===== src/rtl/charge_display_driver_if.sv =====
// Display driver bus: controller values in, multiplexed 7-segment drive out.
// The driver uses the slave modport; the controller side uses master.
interface charge_display_driver_if;
    logic [7:0] money;
    logic [7:0] restime;
    logic [6:0] seg;
    logic [3:0] an;
    logic       dp;
    logic       busy;

    modport master (
        output money, restime,
        input  seg, an, dp, busy
    );

    modport slave (
        input  money, restime,
        output seg, an, dp, busy
    );
endinterface


===== src/rtl/charge_display_driver.sv =====
// Converts money/restime to two decimal digits each (sequential double dabble)
// and scans them onto a 4-digit multiplexed 7-segment display.
module charge_display_driver #(
    parameter int         SCAN_DIV   = 25,
    parameter logic [7:0] BLANK_CODE = 8'hff
) (
    input logic                    CLK,
    input logic                    nRST,
    charge_display_driver_if.slave bus
);

    localparam logic [3:0] DG_DASH  = 4'ha;
    localparam logic [3:0] DG_BLANK = 4'hf;
    localparam logic [7:0] PRE_LAST = 8'(SCAN_DIV - 1);

    typedef enum logic [1:0] {
        IDLE,
        CONV,
        LOAD
    } state_t;

    state_t          state;
    logic [7:0]      snap_m;
    logic [7:0]      snap_r;
    logic [19:0]     sh_m;
    logic [19:0]     sh_r;
    logic [2:0]      iter;
    logic            busy_q;

    // dig[3]=money tens, dig[2]=money ones, dig[1]=time tens, dig[0]=time ones
    logic [3:0][3:0] dig;
    logic [3:0][3:0] dig_nxt;

    logic [7:0]      pre;
    logic [1:0]      idx;
    logic [1:0]      idx_nxt;

    logic [6:0]      seg_q;
    logic [3:0]      an_q;
    logic            dp_q;

    // One double-dabble step: +3 on every BCD nibble >= 5, then shift left.
    function automatic logic [19:0] dabble(input logic [19:0] x);
        logic [19:0] y;
        y = x;
        for (int n = 0; n < 3; n++) begin
            if (y[8+4*n +: 4] >= 4'd5)
                y[8+4*n +: 4] = y[8+4*n +: 4] + 4'd3;
        end
        return {y[18:0], 1'b0};
    endfunction

    // Turn a converted value into {tens, ones} display digits.
    function automatic logic [7:0] map_pair(
        input logic [7:0]  v,
        input logic [11:0] bcd
    );
        logic [7:0] r;
        if (v == BLANK_CODE)
            r = {DG_BLANK, DG_BLANK};
        else if (v >= 8'd100)
            r = {DG_DASH, DG_DASH};
        else if (v < 8'd10)
            r = {DG_BLANK, bcd[3:0]};
        else
            r = bcd[7:0];
        return r;
    endfunction

    function automatic logic [6:0] seg_code(input logic [3:0] d);
        logic [6:0] s;
        case (d)
            4'd0:    s = 7'h3f;
            4'd1:    s = 7'h06;
            4'd2:    s = 7'h5b;
            4'd3:    s = 7'h4f;
            4'd4:    s = 7'h66;
            4'd5:    s = 7'h6d;
            4'd6:    s = 7'h7d;
            4'd7:    s = 7'h07;
            4'd8:    s = 7'h7f;
            4'd9:    s = 7'h6f;
            DG_DASH: s = 7'h40;
            default: s = 7'h00;
        endcase
        return s;
    endfunction

    // Conversion FSM: detect input change, 8 dabble cycles, one load cycle.
    always_ff @(posedge CLK or negedge nRST) begin
        if (!nRST) begin
            state  <= IDLE;
            snap_m <= BLANK_CODE;
            snap_r <= BLANK_CODE;
            sh_m   <= '0;
            sh_r   <= '0;
            iter   <= '0;
            busy_q <= 1'b0;
        end else begin
            case (state)
                IDLE: begin
                    if ({bus.money, bus.restime} != {snap_m, snap_r}) begin
                        snap_m <= bus.money;
                        snap_r <= bus.restime;
                        sh_m   <= {12'd0, bus.money};
                        sh_r   <= {12'd0, bus.restime};
                        iter   <= '0;
                        busy_q <= 1'b1;
                        state  <= CONV;
                    end
                end
                CONV: begin
                    sh_m <= dabble(sh_m);
                    sh_r <= dabble(sh_r);
                    iter <= iter + 3'd1;
                    if (iter == 3'd7)
                        state <= LOAD;
                end
                LOAD: begin
                    busy_q <= 1'b0;
                    state  <= IDLE;
                end
                default: state <= IDLE;
            endcase
        end
    end

    // Digit values as they will be after this edge (LOAD writes new ones).
    always_comb begin
        dig_nxt = dig;
        if (state == LOAD) begin
            dig_nxt[3:2] = map_pair(snap_m, sh_m[19:8]);
            dig_nxt[1:0] = map_pair(snap_r, sh_r[19:8]);
        end
    end

    // Digit registers hold the last completed conversion.
    always_ff @(posedge CLK or negedge nRST) begin
        if (!nRST)
            dig <= {4{DG_BLANK}};
        else
            dig <= dig_nxt;
    end

    // Scan index after this edge; advances on prescaler terminal count.
    always_comb begin
        idx_nxt = idx;
        if (pre == PRE_LAST)
            idx_nxt = idx + 2'd1;
    end

    // Prescaler and scan index.
    always_ff @(posedge CLK or negedge nRST) begin
        if (!nRST) begin
            pre <= '0;
            idx <= '0;
        end else begin
            pre <= (pre == PRE_LAST) ? 8'd0 : pre + 8'd1;
            idx <= idx_nxt;
        end
    end

    // an, seg and dp all follow the next index so they switch together.
    always_ff @(posedge CLK or negedge nRST) begin
        if (!nRST) begin
            an_q  <= 4'b1111;
            seg_q <= 7'h00;
            dp_q  <= 1'b0;
        end else begin
            an_q  <= ~(4'b1000 >> idx_nxt);
            seg_q <= seg_code(dig_nxt[~idx_nxt]);
            dp_q  <= (idx_nxt == 2'd1) && (dig_nxt[2] != DG_BLANK);
        end
    end

    assign bus.seg  = seg_q;
    assign bus.an   = an_q;
    assign bus.dp   = dp_q;
    assign bus.busy = busy_q;

endmodule

===== src/flat_wrapper.sv =====
// flat-port wrapper written by rule: the top's interface ports become plain ports
module charge_display_driver_flat 
#(
    parameter int         SCAN_DIV   = 25,
    parameter logic [7:0] BLANK_CODE = 8'hff
)
  (CLK, nRST, bus_money, bus_restime, bus_seg, bus_an, bus_dp, bus_busy);
  charge_display_driver_if bus_i ();
  input logic CLK;
  input logic nRST;
  input wire logic [$bits(bus_i.money)-1:0] bus_money;
  input wire logic [$bits(bus_i.restime)-1:0] bus_restime;
  output wire logic [$bits(bus_i.seg)-1:0] bus_seg;
  output wire logic [$bits(bus_i.an)-1:0] bus_an;
  output wire logic [$bits(bus_i.dp)-1:0] bus_dp;
  output wire logic [$bits(bus_i.busy)-1:0] bus_busy;
  assign bus_i.money = bus_money;
  assign bus_i.restime = bus_restime;
  assign bus_seg = bus_i.seg;
  assign bus_an = bus_i.an;
  assign bus_dp = bus_i.dp;
  assign bus_busy = bus_i.busy;
  charge_display_driver #(.SCAN_DIV(SCAN_DIV), .BLANK_CODE(BLANK_CODE)) u_core (.CLK(CLK), .nRST(nRST), .bus(bus_i));
endmodule

===== config.mk =====
export PLATFORM = asap7
export DESIGN_NAME = charge_display_driver_flat
export DESIGN_NICKNAME = d
export VERILOG_FILES = /design/src/rtl/charge_display_driver_if.sv /design/src/rtl/charge_display_driver.sv /design/src/flat_wrapper.sv
export SDC_FILE = /design/constraint.sdc
export NUM_CORES = 1
export LEC_CHECK = 0
export BUFFER_PORTS_ARGS = -buffer_cell BUFx2_ASAP7_75t_R
export CAP_MARGIN = 20
export CORE_MARGIN = 1
export CORE_UTILIZATION = 55
export CORNER = BC
export DETAILED_ROUTE_END_ITERATION = 7
export GPL_TIMING_DRIVEN = 0
export PLACE_DENSITY = 0.85
export SLEW_MARGIN = 20
export SYNTH_ARGS = -nofsm -noshare
export SYNTH_HDL_FRONTEND = slang
export SYNTH_SLANG_ARGS = --single-unit

===== constraint.sdc =====
# times in ps, capacitances in fF
create_clock -name CLK -period 380 [get_ports CLK]
set_input_delay 19 -clock CLK [delete_from_list [all_inputs] [get_ports CLK]]
set_output_delay 19 -clock CLK [all_outputs]
set_load 3 [all_outputs]

==> Implementation_results.wiki, run 1 <==
{| class="wikitable"
! Metric !! Value
|-
| Area fraction in compound gates after synthesis || 23.5%
|-
| Number of distinct library cells after synthesis || 41
|-
| Critical Path End Type || register
|-
| Final worst-path cycle share || 78.3%
|-
| Highest net fanout along the worst path || 7
|-
| Worst hold path class || in -> async
|-
| Last weighted congestion value of the routability-driven placer || between 0.5 and 0.6
|-
| Std-Cell Core Area || 126 sq um
|-
| Drt via density || 7.12
|-
| Clock tree root driver cell || BUFx4
|-
| Overflow left after global routing || 0
|-
| Final setup skew || 4.26 ps
|-
| Fraction of final layout cells with drive strength greater than 1 || 31.3%
|-
| Leak || just over 0.04 uW
|-
| Sequential-to-total area share from yosys stat || 48.7%
|-
| Total placed instance area || 80.9 sq um
|-
| Adder and majority cell fraction of the synthesized area || 0%
|-
| M2 track utilization from global routing || around 22%
|-
| Clock sinks || between 90 and 100
|-
| Data arrival time of the worst path || 334 ps
|-
| Critical Setup Path Class || reg -> reg
|-
| Die Footprint || 180 sq um
|-
| Number of buffers created by CTS || 9
|-
| Die height || 13.4 um
|-
| Total global-route track usage || 10.1%
|-
| Most heavily used metal layer in global routing || M3
|-
| Most frequent cells in the layout || DFFASRHQNx1, TIEHIx1, BUFx2, AO21x1, INVx1
|-
| H-tree depth || 3
|-
| Deepest clock path buffer count || 2
|-
| Synth Register Bits || 92
|-
| Placed Cells incl. Taps || 660
|-
| DRC violation count after routing || 0
|-
| Post-layout power || 1790 uW
|-
| Synthesis-to-layout area growth || 19.6%
|-
| Detailed Routing Iterations Pass 1 || 3
|-
| Max-Cap Viols || 0
|-
| Maximum operating frequency || 3360 MHz
|-
| Clock network latency to the later pin of the worst-skew pair || 50 ps
|-
| Relative slew slack || 71.9%
|-
| Worst voltage drop across the vdd grid || ~6700 uV
|-
| Basic-gate share of the synthesized area counting and, or, nand and nor cells || 17.2%
|-
| Largest family of logic cells by synthesized area || compound AO/OA/AOI/OAI gates
|-
| Detailed placer's ending HPWL || 1020 um
|-
| Dominant register cell in the synthesized netlist || DFFASRHQNx1
|-
| Worst Max-Slew Pin Slew || 89.9 ps
|-
| Final Setup Violations || 0
|-
| First-pass GRT wire length || approximately 2300 um
|-
| Net total in the final layout || 643
|-
| Number of inserted filler cells in the final layout || 557
|-
| Total vias in the final route || 5069
|-
| Post-CTS resize count || 0
|-
| Shortest clock period the worst path allows after layout || 297 ps
|-
| Clock tree from TritonCTS || done
|-
| Number of non-filler instances in the completed layout || 712
|-
| Setup Total Neg Slack || 0 ps
|-
| GR M3 Demand/Resource || 22.4%
|-
| Final cell area excluding filler cells || 85.7 sq um
|-
| Internal reg-to-reg setup slack || approximately 83 ps
|-
| Largest area contributor in the synthesized netlist || DFFASRHQNx1
|-
| Antenna fix cells || 0
|-
| Global-route M4 utilization || 2.12%
|-
| Starting density of the core || 57.1%
|-
| Input/output buffers || 30
|-
| Launching element type of the critical path || register
|-
| Unrepaired setup endpoints after global routing || no
|-
| Async set-reset flop share out of synthesis || 100%
|-
| Synthesized-area fraction occupied by xor and xnor cells || 5.37%
|-
| Largest net degree at the start of global routing || 34
|-
| R2r endpoint || u_core.bus.seg[6]
|-
| R2R depth || 8
|-
| Synthesized instance count || 455
|-
| Average wire per standard cell || 1.99 um
|-
| Leading post-synthesis cells by cell area || DFFASRHQNx1, AO21x1, NAND2x1, AOI21x1, XNOR2x2
|-
| Placement row count || a little over 40
|-
| Launching point of the worst reg2reg path || u_core.snap_r[6]
|-
| Final hold vios || 0
|-
| Clock transition at the register clock pins on the worst setup and hold paths after CTS || 22 ps
|-
| Die boundary width || 13.4 um
|-
| Status || complete, no violations
|-
| Remaining antenna violation count || 0
|-
| I/O pins || 31
|-
| Post-synthesis area per instance || 0.157 sq um
|-
| Post-synthesis cell area || 71.7 sq um
|-
| Fin. max-slew vios || 0
|-
| Number of violations reported at the end of detailed-routing iteration 0 || 136
|-
| Yosys warning count || 1
|-
| Worst path required time || 416 ps
|-
| Power Dens Cells || 20900 nW/um^2
|-
| Share of the synthesized area in the top cell type || 48.7%
|-
| Wire length after detailed routing || approximately 1400 um
|-
| Number of global-route vias before repair || about 4700
|}
per-stage QoR:
| step | hold WS, ps | utilization [%] | setup WS, ps |
|---|---|---|---|
| 2_1_floorplan | -6.79 | - | 108 |
| 3_3_place_gp | 37.0 | 63.9 | 93.2 |
| 3_5_place_dp | 27.8 | 64.4 | 90.9 |
| 4_1_cts | 7.16 | 68.3 | 87.1 |
| 5_1_grt | 6.82 | 68.3 | 79.2 |
| 6_report | 7.22 | 68.3 | 82.6 |
where the power goes:
| group | total [uW] | switching (uW) | internal (uW) |
|---|---|---|---|
| clock network | 273 | 124 | 150 |
| registers | 669 | 134 | 535 |
| logic | 852 | 434 | 418 |
| total | 1790 | 692 | 1100 |
sequential cells by signal (all words and copies together), names as in the netlist, 2 cells and up:
signal	cells
u_core.bus.an	4
u_core.bus.seg	7
u_core.dig	16
u_core.idx	2
u_core.iter	3
u_core.pre	8
u_core.sh_m	16
u_core.sh_r	16
u_core.snap_m	8
u_core.snap_r	8
u_core.state	2
kinds of logic (layout without fill, tap and decap cells):
logic type | after synthesis | count (layout)
AOI/OAI and AO/OA | 147 | 147
DFF | 92 | 92
other | 1 | 92
and+or+nand+nor | 126 | 126
xor gates and xnor gates | 24 | 24
buffers and inverters | 65 | 149
layout make-up:
type / instances / area, sq um / area share (%)
Tie cell: 92 / 4.02 / 4.69
Clock inverter: 1 / 0.0729 / 0.0850
Tap cell: 82 / 2.39 / 2.79
Inverter: 40 / 1.78 / 2.07
Timing Repair Buffer: 68 / 5.47 / 6.38
Sequential cell: 92 / 34.9 / 40.7
Clock buffer: 15 / 2.16 / 2.52
Buffer: 25 / 2.01 / 2.35
Multi-Input combinational cell: 297 / 33.0 / 38.4
cell usage after synthesis, drive strengths merged (4+ instances only):
cell        n
AOI21      26
NOR2       25
AO32        7
INV        40
OR2         5
OA21       12
AND2       10
OR3        10
AO21       42
XNOR2      18
BUF        25
OA211      21
NAND2      37
OAI22       6
AND4        7
AOI22       4
OR4        12
OAI21      15
XOR2        6
AND3       15
AOI221      4
DFFASRHQN  92
worst max-delay path, stage by stage, from the launching register on:
cell         delay, ps
DFFASRHQNx1         60
OR4x1               36
OR4x1               34
OA211x2             34
OR4x1               32
NAND2x2             14
NOR3x2              18
NAND2x2             21
OA222x2             32
what timing repair did:
item                      4_1_cts  5_1_grt
setup buffers                   0        0
hold buffers                   36        0
hold endpoints to repair       50        0
per-layer routing:
| layer | wire [um] | part of all wire (%) |
|---|---|---|
| M2 | 476 | 34 |
| M7 | 0 | 0 |
| M3 | 781 | 55 |
| M4 | 137 | 9.7 |
| M6 | 0 | 0 |
| M5 | 23 | 1.6 |
worst max-delay path by stage:
stage	from	to	slack, ps
2_1_floorplan	u_core.snap_r[5]	u_core.bus.seg[6]	108
3_3_place_gp	u_core.snap_r[5]	u_core.bus.seg[6]	93
3_5_place_dp	u_core.snap_r[5]	u_core.bus.seg[6]	91
4_1_cts	u_core.snap_r[5]	u_core.bus.seg[6]	87
5_1_grt	u_core.snap_r[5]	u_core.bus.seg[6]	79
6_report	u_core.snap_r[6]	u_core.bus.seg[6]	83
Note: power is estimated with default switching activity, not from simulation.
==> run 2, diff against run 1 <==
Settings changed: PLACE_DENSITY 0.85 to 0.88.
Clock period 380 ps to 240 ps, I/O delays scaled along.
==> run 2 against run 1 <==
  * Via count rose by 3.2%
  * Largest cell class unchanged
  * Highest routed layer unchanged
  * Cell count is 4.9% higher
  * Sequential power grew 55%
  * Worst setup slack got worse by 110 ps
  * Global-route usage about the same
  * Combinational power up 88%
  * The flow now finishes with violations (setup timing)
  * Sequential share of layout area down 2.0 points
==> Implementation_results.wiki, run 2 (synthesized netlist as in run 1, its figures left out) <==
{| class="wikitable"
! Metric !! Value
|-
| Clock network latency to the later pin of the worst-skew pair || 49 ps (about the same)
|-
| Overflow left after global routing || 0 (unchanged)
|-
| Number of buffers created by CTS || 9 (unchanged)
|-
| Most frequent cells in the layout || DFFASRHQNx1, TIEHIx1, BUFx2, AO21x1, INVx1
|-
| Clock transition at the register clock pins on the worst setup and hold paths after CTS || 20 ps (-2 ps)
|-
| Input/output buffers || 30 (unchanged)
|-
| Deepest clock path buffer count || 2 (unchanged)
|-
| Setup slack of the critical path after layout || -23.5 ps (-106 ps)
|-
| Number of global-route vias before repair || 4788 (+1.4%)
|-
| First-pass GRT wire length || 2330 um (+0.13%)
|-
| Final hold vios || 0 (unchanged)
|-
| Worst path required time || 274 ps (-142 ps)
|-
| Net switching fraction of the power || 38.7% (+0.12 points)
|-
| Starting density of the core || 57.1% (unchanged)
|-
| Data arrival time of the worst path || 298 ps (-36 ps)
|-
| Clk pwr share || 11.6% (-3.6 points)
|-
| Die Footprint || 180 sq um (unchanged)
|-
| Sw power || 1160 uW (+67%)
|-
| Sequential fraction of design power || 34.8% (-2.5 points)
|-
| Final Setup Violations || 56 (+56)
|-
| Die boundary width || 13.4 um (unchanged)
|-
| Seq. cell area || 34.9 sq um (unchanged)
|-
| Antenna fix cells || 0 (unchanged)
|-
| Number of violations reported at the end of detailed-routing iteration 0 || 88 (-35%)
|-
| Combined area of the multi-input logic cells || 33.8 sq um (+2.5%)
|-
| Violated checks || setup timing
|-
| Detailed Routing Iterations Pass 1 || 4 (+1)
|-
| Clock tree root driver cell || BUFx4
|-
| Largest net degree at the start of global routing || 34 (unchanged)
|-
| Highest net fanout along the worst path || 7 (unchanged)
|-
| Drt via density || 7.00 (-1.7%)
|-
| Placement row count || 41 (unchanged)
|-
| Final worst-path cycle share || 110% (+32 points)
|-
| Shortest clock period the worst path allows after layout || 264 ps (-33.9 ps)
|-
| Power Dens Cells || 33100 nW/um^2 (+58%)
|-
| Leak || 0.0465 uW (+14%)
|-
| Clock sinks || 92 (unchanged)
|-
| Average wire per standard cell || 1.94 um (-2.7%)
|-
| Final setup skew || 3.69 ps (-0.565 ps)
|-
| Worst hold path class || in -> reg
|-
| Fin. max-slew vios || 0 (unchanged)
|-
| Critical Setup Path Class || reg -> reg
|-
| Worst voltage drop across the vdd grid || 10400 uV (+56%)
|-
| Relative slew slack || 65.6% (-6.3 points)
|-
| Synthesis-to-layout area growth || 26.0%
|-
| Pre-CTS worst setup slack || -43.7 ps (-135 ps)
|-
| Worst Max-Slew Pin Slew || 110 ps (+20.2 ps)
|-
| Die height || 13.4 um (unchanged)
|-
| Clock tree from TritonCTS || done
|-
| Proportion of power drawn by combinational gates || 53.6% (+6.1 points)
|-
| Maximum operating frequency || 3790 MHz (+13%)
|-
| Detailed placer's ending HPWL || 971 um (-4.7%)
|-
| Launching element type of the critical path || register
|-
| Status || complete, but fails checks
|-
| H-tree depth || 3 (unchanged)
|-
| Wire length after detailed routing || 1450 um (+2.1%)
|-
| Placed Cells incl. Taps || 660 (unchanged)
|-
| Internal portion of total power || 1830 uW (+66%)
|-
| Max-Cap Viols || 0 (unchanged)
|-
| Remaining antenna violation count || 0 (unchanged)
|-
| Critical Path End Type || register
|-
| Fraction of final layout cells with drive strength greater than 1 || 36.8% (+5.6 points)
|-
| Unrepaired setup endpoints after global routing || yes
|-
| Net total in the final layout || 678 (+5.4%)
|-
| DRC violation count after routing || 0 (unchanged)
|-
| Number of non-filler instances in the completed layout || 747 (+4.9%)
|-
| I/O pins || 31 (unchanged)
|-
| Last weighted congestion value of the routability-driven placer || 0.554 (+2.9%)
|-
| Largest registers || u_core.dig: 16 flops, u_core.sh_m: 16 flops, u_core.sh_r: 16 flops
|-
| Total vias in the final route || 5229 (+3.2%)
|-
| Number of inserted filler cells in the final layout || 504 (-9.5%)
|-
| Total global-route track usage || 10.1% (-0.041 points)
|-
| Std-Cell Core Area || 126 sq um (unchanged)
|}
run 2: repair_timing:
item | CTS | global route
setup buffers | 28 | 6
setup endpoints to repair | 46 | 56
pin swaps | 13 | 14
gates resized for setup | 30 | 15
hold buffers | 36 | 0
cloned | 3 | 1
hold endpoints to repair | 62 | 0
run 2: critical path: stages, from the launching register on:
cell	delay, ps
DFFASRHQNx1	53
OA21x2	24
OA211x2	31
AO222x2	35
AO21x1	16
OA21x2	14
AOI221x1	14
BUFx3	19
XNOR2x2	27
AOI221x1	11
run 2: area by class of cell:
| type | instances | area share (%) |
|---|---|---|
| Tap cell | 82 | 2.65 |
| Inverter | 40 | 1.97 |
| Clock inverter | 3 | 0.258 |
| Sequential cell | 92 | 38.6 |
| Tie cell | 92 | 4.46 |
| Clock buffer | 13 | 1.63 |
| Multi-Input combinational cell | 297 | 37.4 |
| Timing Repair Buffer | 106 | 10.6 |
| Buffer | 22 | 2.36 |
run 2: layer usage:
layer | vias to the layer above | global-route usage (%) | wire [um]
M1 | 1907 | - | -
M4 | 28 | 2.05 | 146
M2 | 2917 | 21.9 | 473
M3 | 377 | 22.6 | 792
M7 | - | 0 | 0
M5 | 0 | 2.59 | 36
M6 | 0 | 0 | 0
run 2: power groups by stage:
stage / Combinational (uW) / Clock (uW) / Sequential, uW
floorplan: 1160 / 0 / 1040
global placement: 1290 / 0 / 1070
detailed placement: 1320 / 0 / 1070
CTS: 1520 / 348 / 1040
global route: 1660 / 366 / 1050
finish: 1600 / 346 / 1040
run 2: through the flow:
step	hold WS [ps]	setup TNS, ps	util [%]	instance area, sq um	total power [uW]
floorplan	-13.8	-97.4	-	75.7	2200
global placement	30.9	-469	63.9	80.2	2360
detailed placement	22.8	-508	64.4	80.9	2390
CTS	1.03	-509	71.0	89.1	2910
global route	0.260	-913	71.9	90.3	3080
finish	2.31	-800	71.9	90.3	2990
run 2: path summary, 6_finish.rpt:
kind / startpoint / endpoint / slack [ps] / cells after the start
min: bus_restime[4] / u_core.snap_r[4] / 2 / 4
min reg2reg: u_core.dig[1] / u_core.dig[1] / 38 / 1
min in group asynchronous: nRST / u_core.bus.seg[4] / 4 / 5
max in group asynchronous: nRST / u_core.dig[7] / 159 / 5
max reg2reg: u_core.snap_r[6] / u_core.bus.seg[3] / -24 / 9
max: u_core.snap_r[6] / u_core.bus.seg[3] / -24 / 9
==> run 3, diff against run 2 <==
Settings changed: PLACE_DENSITY 0.88 to 0.78, SLEW_MARGIN 20 to unset.
==> run 3 against run 2 <==
  * The flow still finishes with violations (setup timing)
  * Via count increased by 0.90%
  * First-iteration DRC count is 31% higher
  * Critical endpoint is now u_core.bus.seg[6]
  * Sequential share of layout area fell by 0.70 points
  * Die area stayed put
==> Implementation_results.wiki, run 3 (synthesized netlist as in run 1, its figures left out) <==
{| class="wikitable"
! Metric !! Value
|-
| Final setup skew || 3.33 ps (-0.363 ps)
|-
| DRC violation count after routing || 0 (unchanged)
|-
| Total vias in the final route || 5276 (+0.90%)
|-
| Clk pwr share || 11.7% (about the same)
|-
| Worst Max-Slew Pin Slew || 82.2 ps (-27.8 ps)
|-
| Antenna fix cells || 0 (unchanged)
|-
| Number of violations reported at the end of detailed-routing iteration 0 || 115 (+31%)
|-
| Final hold vios || 0 (unchanged)
|-
| Deepest clock path buffer count || 2 (unchanged)
|-
| Die Footprint || 180 sq um (unchanged)
|-
| Highest net fanout along the worst path || 7 (unchanged)
|-
| Proportion of power drawn by combinational gates || 54.2% (+0.6 points)
|-
| Input/output buffers || 30 (unchanged)
|-
| Wire length after detailed routing || 1530 um (+5.5%)
|-
| Unrepaired setup endpoints after global routing || yes
|-
| Power Dens Cells || 33200 nW/um^2 (+0.39%)
|-
| Cells along the critical path || BUFx6f, OA21x2, OA211x2, AO222x2, AND4x1, AO221x2, NOR3x2, BUFx3, OA222x2
|-
| Overflow left after global routing || 0 (unchanged)
|-
| Critical Setup Path Class || reg -> reg
|-
| Synthesis-to-layout area growth || 28.3%
|-
| Fraction of final layout cells with drive strength greater than 1 || 39.0% (+2.2 points)
|-
| Placement row count || 41 (unchanged)
|-
| Net switching fraction of the power || 38.7% (about the same)
|-
| I/O pins || 31 (unchanged)
|-
| Worst voltage drop across the vdd grid || 12700 uV (+22%)
|-
| Fin. max-slew vios || 0 (unchanged)
|-
| Number of global-route vias before repair || 4771 (-0.36%)
|-
| Critical Path End Type || register
|-
| Detailed placer's ending HPWL || 1010 um (+3.7%)
|-
| Launching element type of the critical path || register
|-
| Std-Cell Core Area || 126 sq um (unchanged)
|-
| H-tree depth || 3 (unchanged)
|-
| Final worst-path cycle share || 111% (+0.88 points)
|-
| Final Setup Violations || 33 (-41%)
|-
| Maximum operating frequency || 3760 MHz (-0.80%)
|-
| M2 track utilization from global routing || 24.7% (+2.8 points)
|-
| Worst path required time || 275 ps (about the same)
|-
| Data arrival time of the worst path || 301 ps (+3 ps)
|-
| Setup slack of the critical path after layout || -25.6 ps (-2.12 ps)
|-
| Starting density of the core || 57.1% (unchanged)
|-
| Last weighted congestion value of the routability-driven placer || 0.554 (+0.14%)
|-
| Largest registers || u_core.dig: 16 flops, u_core.sh_m: 16 flops, u_core.sh_r: 16 flops
|-
| Violated checks || setup timing
|-
| First-pass GRT wire length || 2360 um (+1.2%)
|-
| Total global-route track usage || 10.3% (+0.15 points)
|-
| Sequential fraction of design power || 34.1% (-0.7 points)
|-
| Post-layout power || 3060 uW (+2.2%)
|-
| Relative slew slack || 74.3% (+8.7 points)
|-
| Leak || 0.0487 uW (+4.8%)
|-
| Status || complete, but fails checks
|-
| Most frequent cells in the layout || DFFASRHQNx1, TIEHIx1, BUFx2, BUFx3, AO21x1
|-
| Clock tree from TritonCTS || done
|-
| Clock network latency to the later pin of the worst-skew pair || 49 ps (about the same)
|-
| Average wire per standard cell || 2.01 um (+3.6%)
|-
| Net total in the final layout || 692 (+2.1%)
|-
| Drt via density || 6.93 (-0.96%)
|-
| Remaining antenna violation count || 0 (unchanged)
|-
| Detailed Routing Iterations Pass 1 || 4 (unchanged)
|-
| Pre-CTS worst setup slack || -46.0 ps (-2.29 ps)
|-
| Max-Cap Viols || 0 (unchanged)
|-
| Clock sinks || 92 (unchanged)
|-
| Number of buffers created by CTS || 9 (unchanged)
|-
| Die height || 13.4 um (unchanged)
|-
| Global-route M4 utilization || 2.03% (-0.022 points)
|-
| Clock tree root driver cell || BUFx4
|-
| Shortest clock period the worst path allows after layout || 266 ps (+2.12 ps)
|-
| Die boundary width || 13.4 um (unchanged)
|-
| Sw power || 1180 uW (+2.2%)
|-
| GR M3 Demand/Resource || 20.7% (-1.9 points)
|-
| Clock transition at the register clock pins on the worst setup and hold paths after CTS || 20 ps (about the same)
|-
| Worst hold path class || in -> reg
|-
| Internal portion of total power || 1870 uW (+2.3%)
|-
| Critical path's slowest cell || DFFASRHQNx1
|-
| Largest net degree at the start of global routing || 37 (+8.8%)
|-
| Delay of the slowest cell on the worst path || 45 ps (-8 ps)
|-
| Most heavily used metal layer in global routing || M2
|}
==> run 3: final timing paths <==
path                       cells past startpoint              from                 to  slack [ps]
max reg2reg                                    9  u_core.snap_r[7]  u_core.bus.seg[6]         -26
max in group asynchronous                      4              nRST   u_core.snap_m[7]         168
min in group asynchronous                      3              nRST   u_core.bus.an[0]           4
min reg2reg                                    1     u_core.dig[3]      u_core.dig[3]          37
max                                            9  u_core.snap_r[7]  u_core.bus.seg[6]         -26
min                                            4    bus_restime[1]   u_core.snap_r[1]           3
==> run 3: area by class of cell <==
cell class,instances,area (sq um)
Multi-Input combinational cell,297,33.9
Inverter,40,1.81
Buffer,24,2.62
Tie cell,92,4.02
Tap cell,82,2.39
Fill cell,554,33.6
Sequential cell,92,34.9
Clock inverter,3,0.219
Clock buffer,13,1.53
Timing Repair Buffer,118,10.5
==> run 3: critical path, delay by kind of cell, from the launching register on <==
kind,cells,cell delay [ps]
compound gates,5,135
simple gates,2,33
buf+inv,2,34
flops,1,45
==> run 3: power groups by stage <==
stage | sequential (uW) | clock (uW) | combinational [uW]
4_1_cts | 1040 | 358 | 1500
5_1_grt | 1050 | 376 | 1710
6_report | 1040 | 359 | 1660
3_3_place_gp | 1060 | 0 | 1300
2_1_floorplan | 1040 | 0 | 1160
3_5_place_dp | 1070 | 0 | 1330
==> run 3: routing by layer <==
metal	vias up	part of all wire (%)	wire length, um
M1	1935	-	-
M2	2924	33	507
M3	377	52	795
M4	40	12	181
M5	0	2.8	43
M6	0	0	0
M7	-	0	0
==> run 3: what timing repair did <==
item,4_1_cts,5_1_grt
hold buffers,35,0
gates cloned,2,2
pin swaps,25,22
endpoints found under the hold margin,54,0
endpoints found under the setup margin,43,54
gates resized for setup,25,29
setup buffers,30,17
==> run 3: stage by stage <==
stage / area (sq um) / hold WS [ps] / TNS (ps) / utilization, % / cells
3_5_place_dp: 80.9 / 29.3 / -576 / 64.4 / 660
6_report: 91.9 / 2.53 / -335 / 73.2 / 761
4_1_cts: 88.7 / 1.71 / -245 / 70.7 / 742
3_3_place_gp: 80.2 / 30.9 / -527 / 63.9 / 658
2_1_floorplan: 75.7 / -13.8 / -97.4 / - / 546
5_1_grt: 91.9 / 0.0809 / -531 / 73.2 / 761
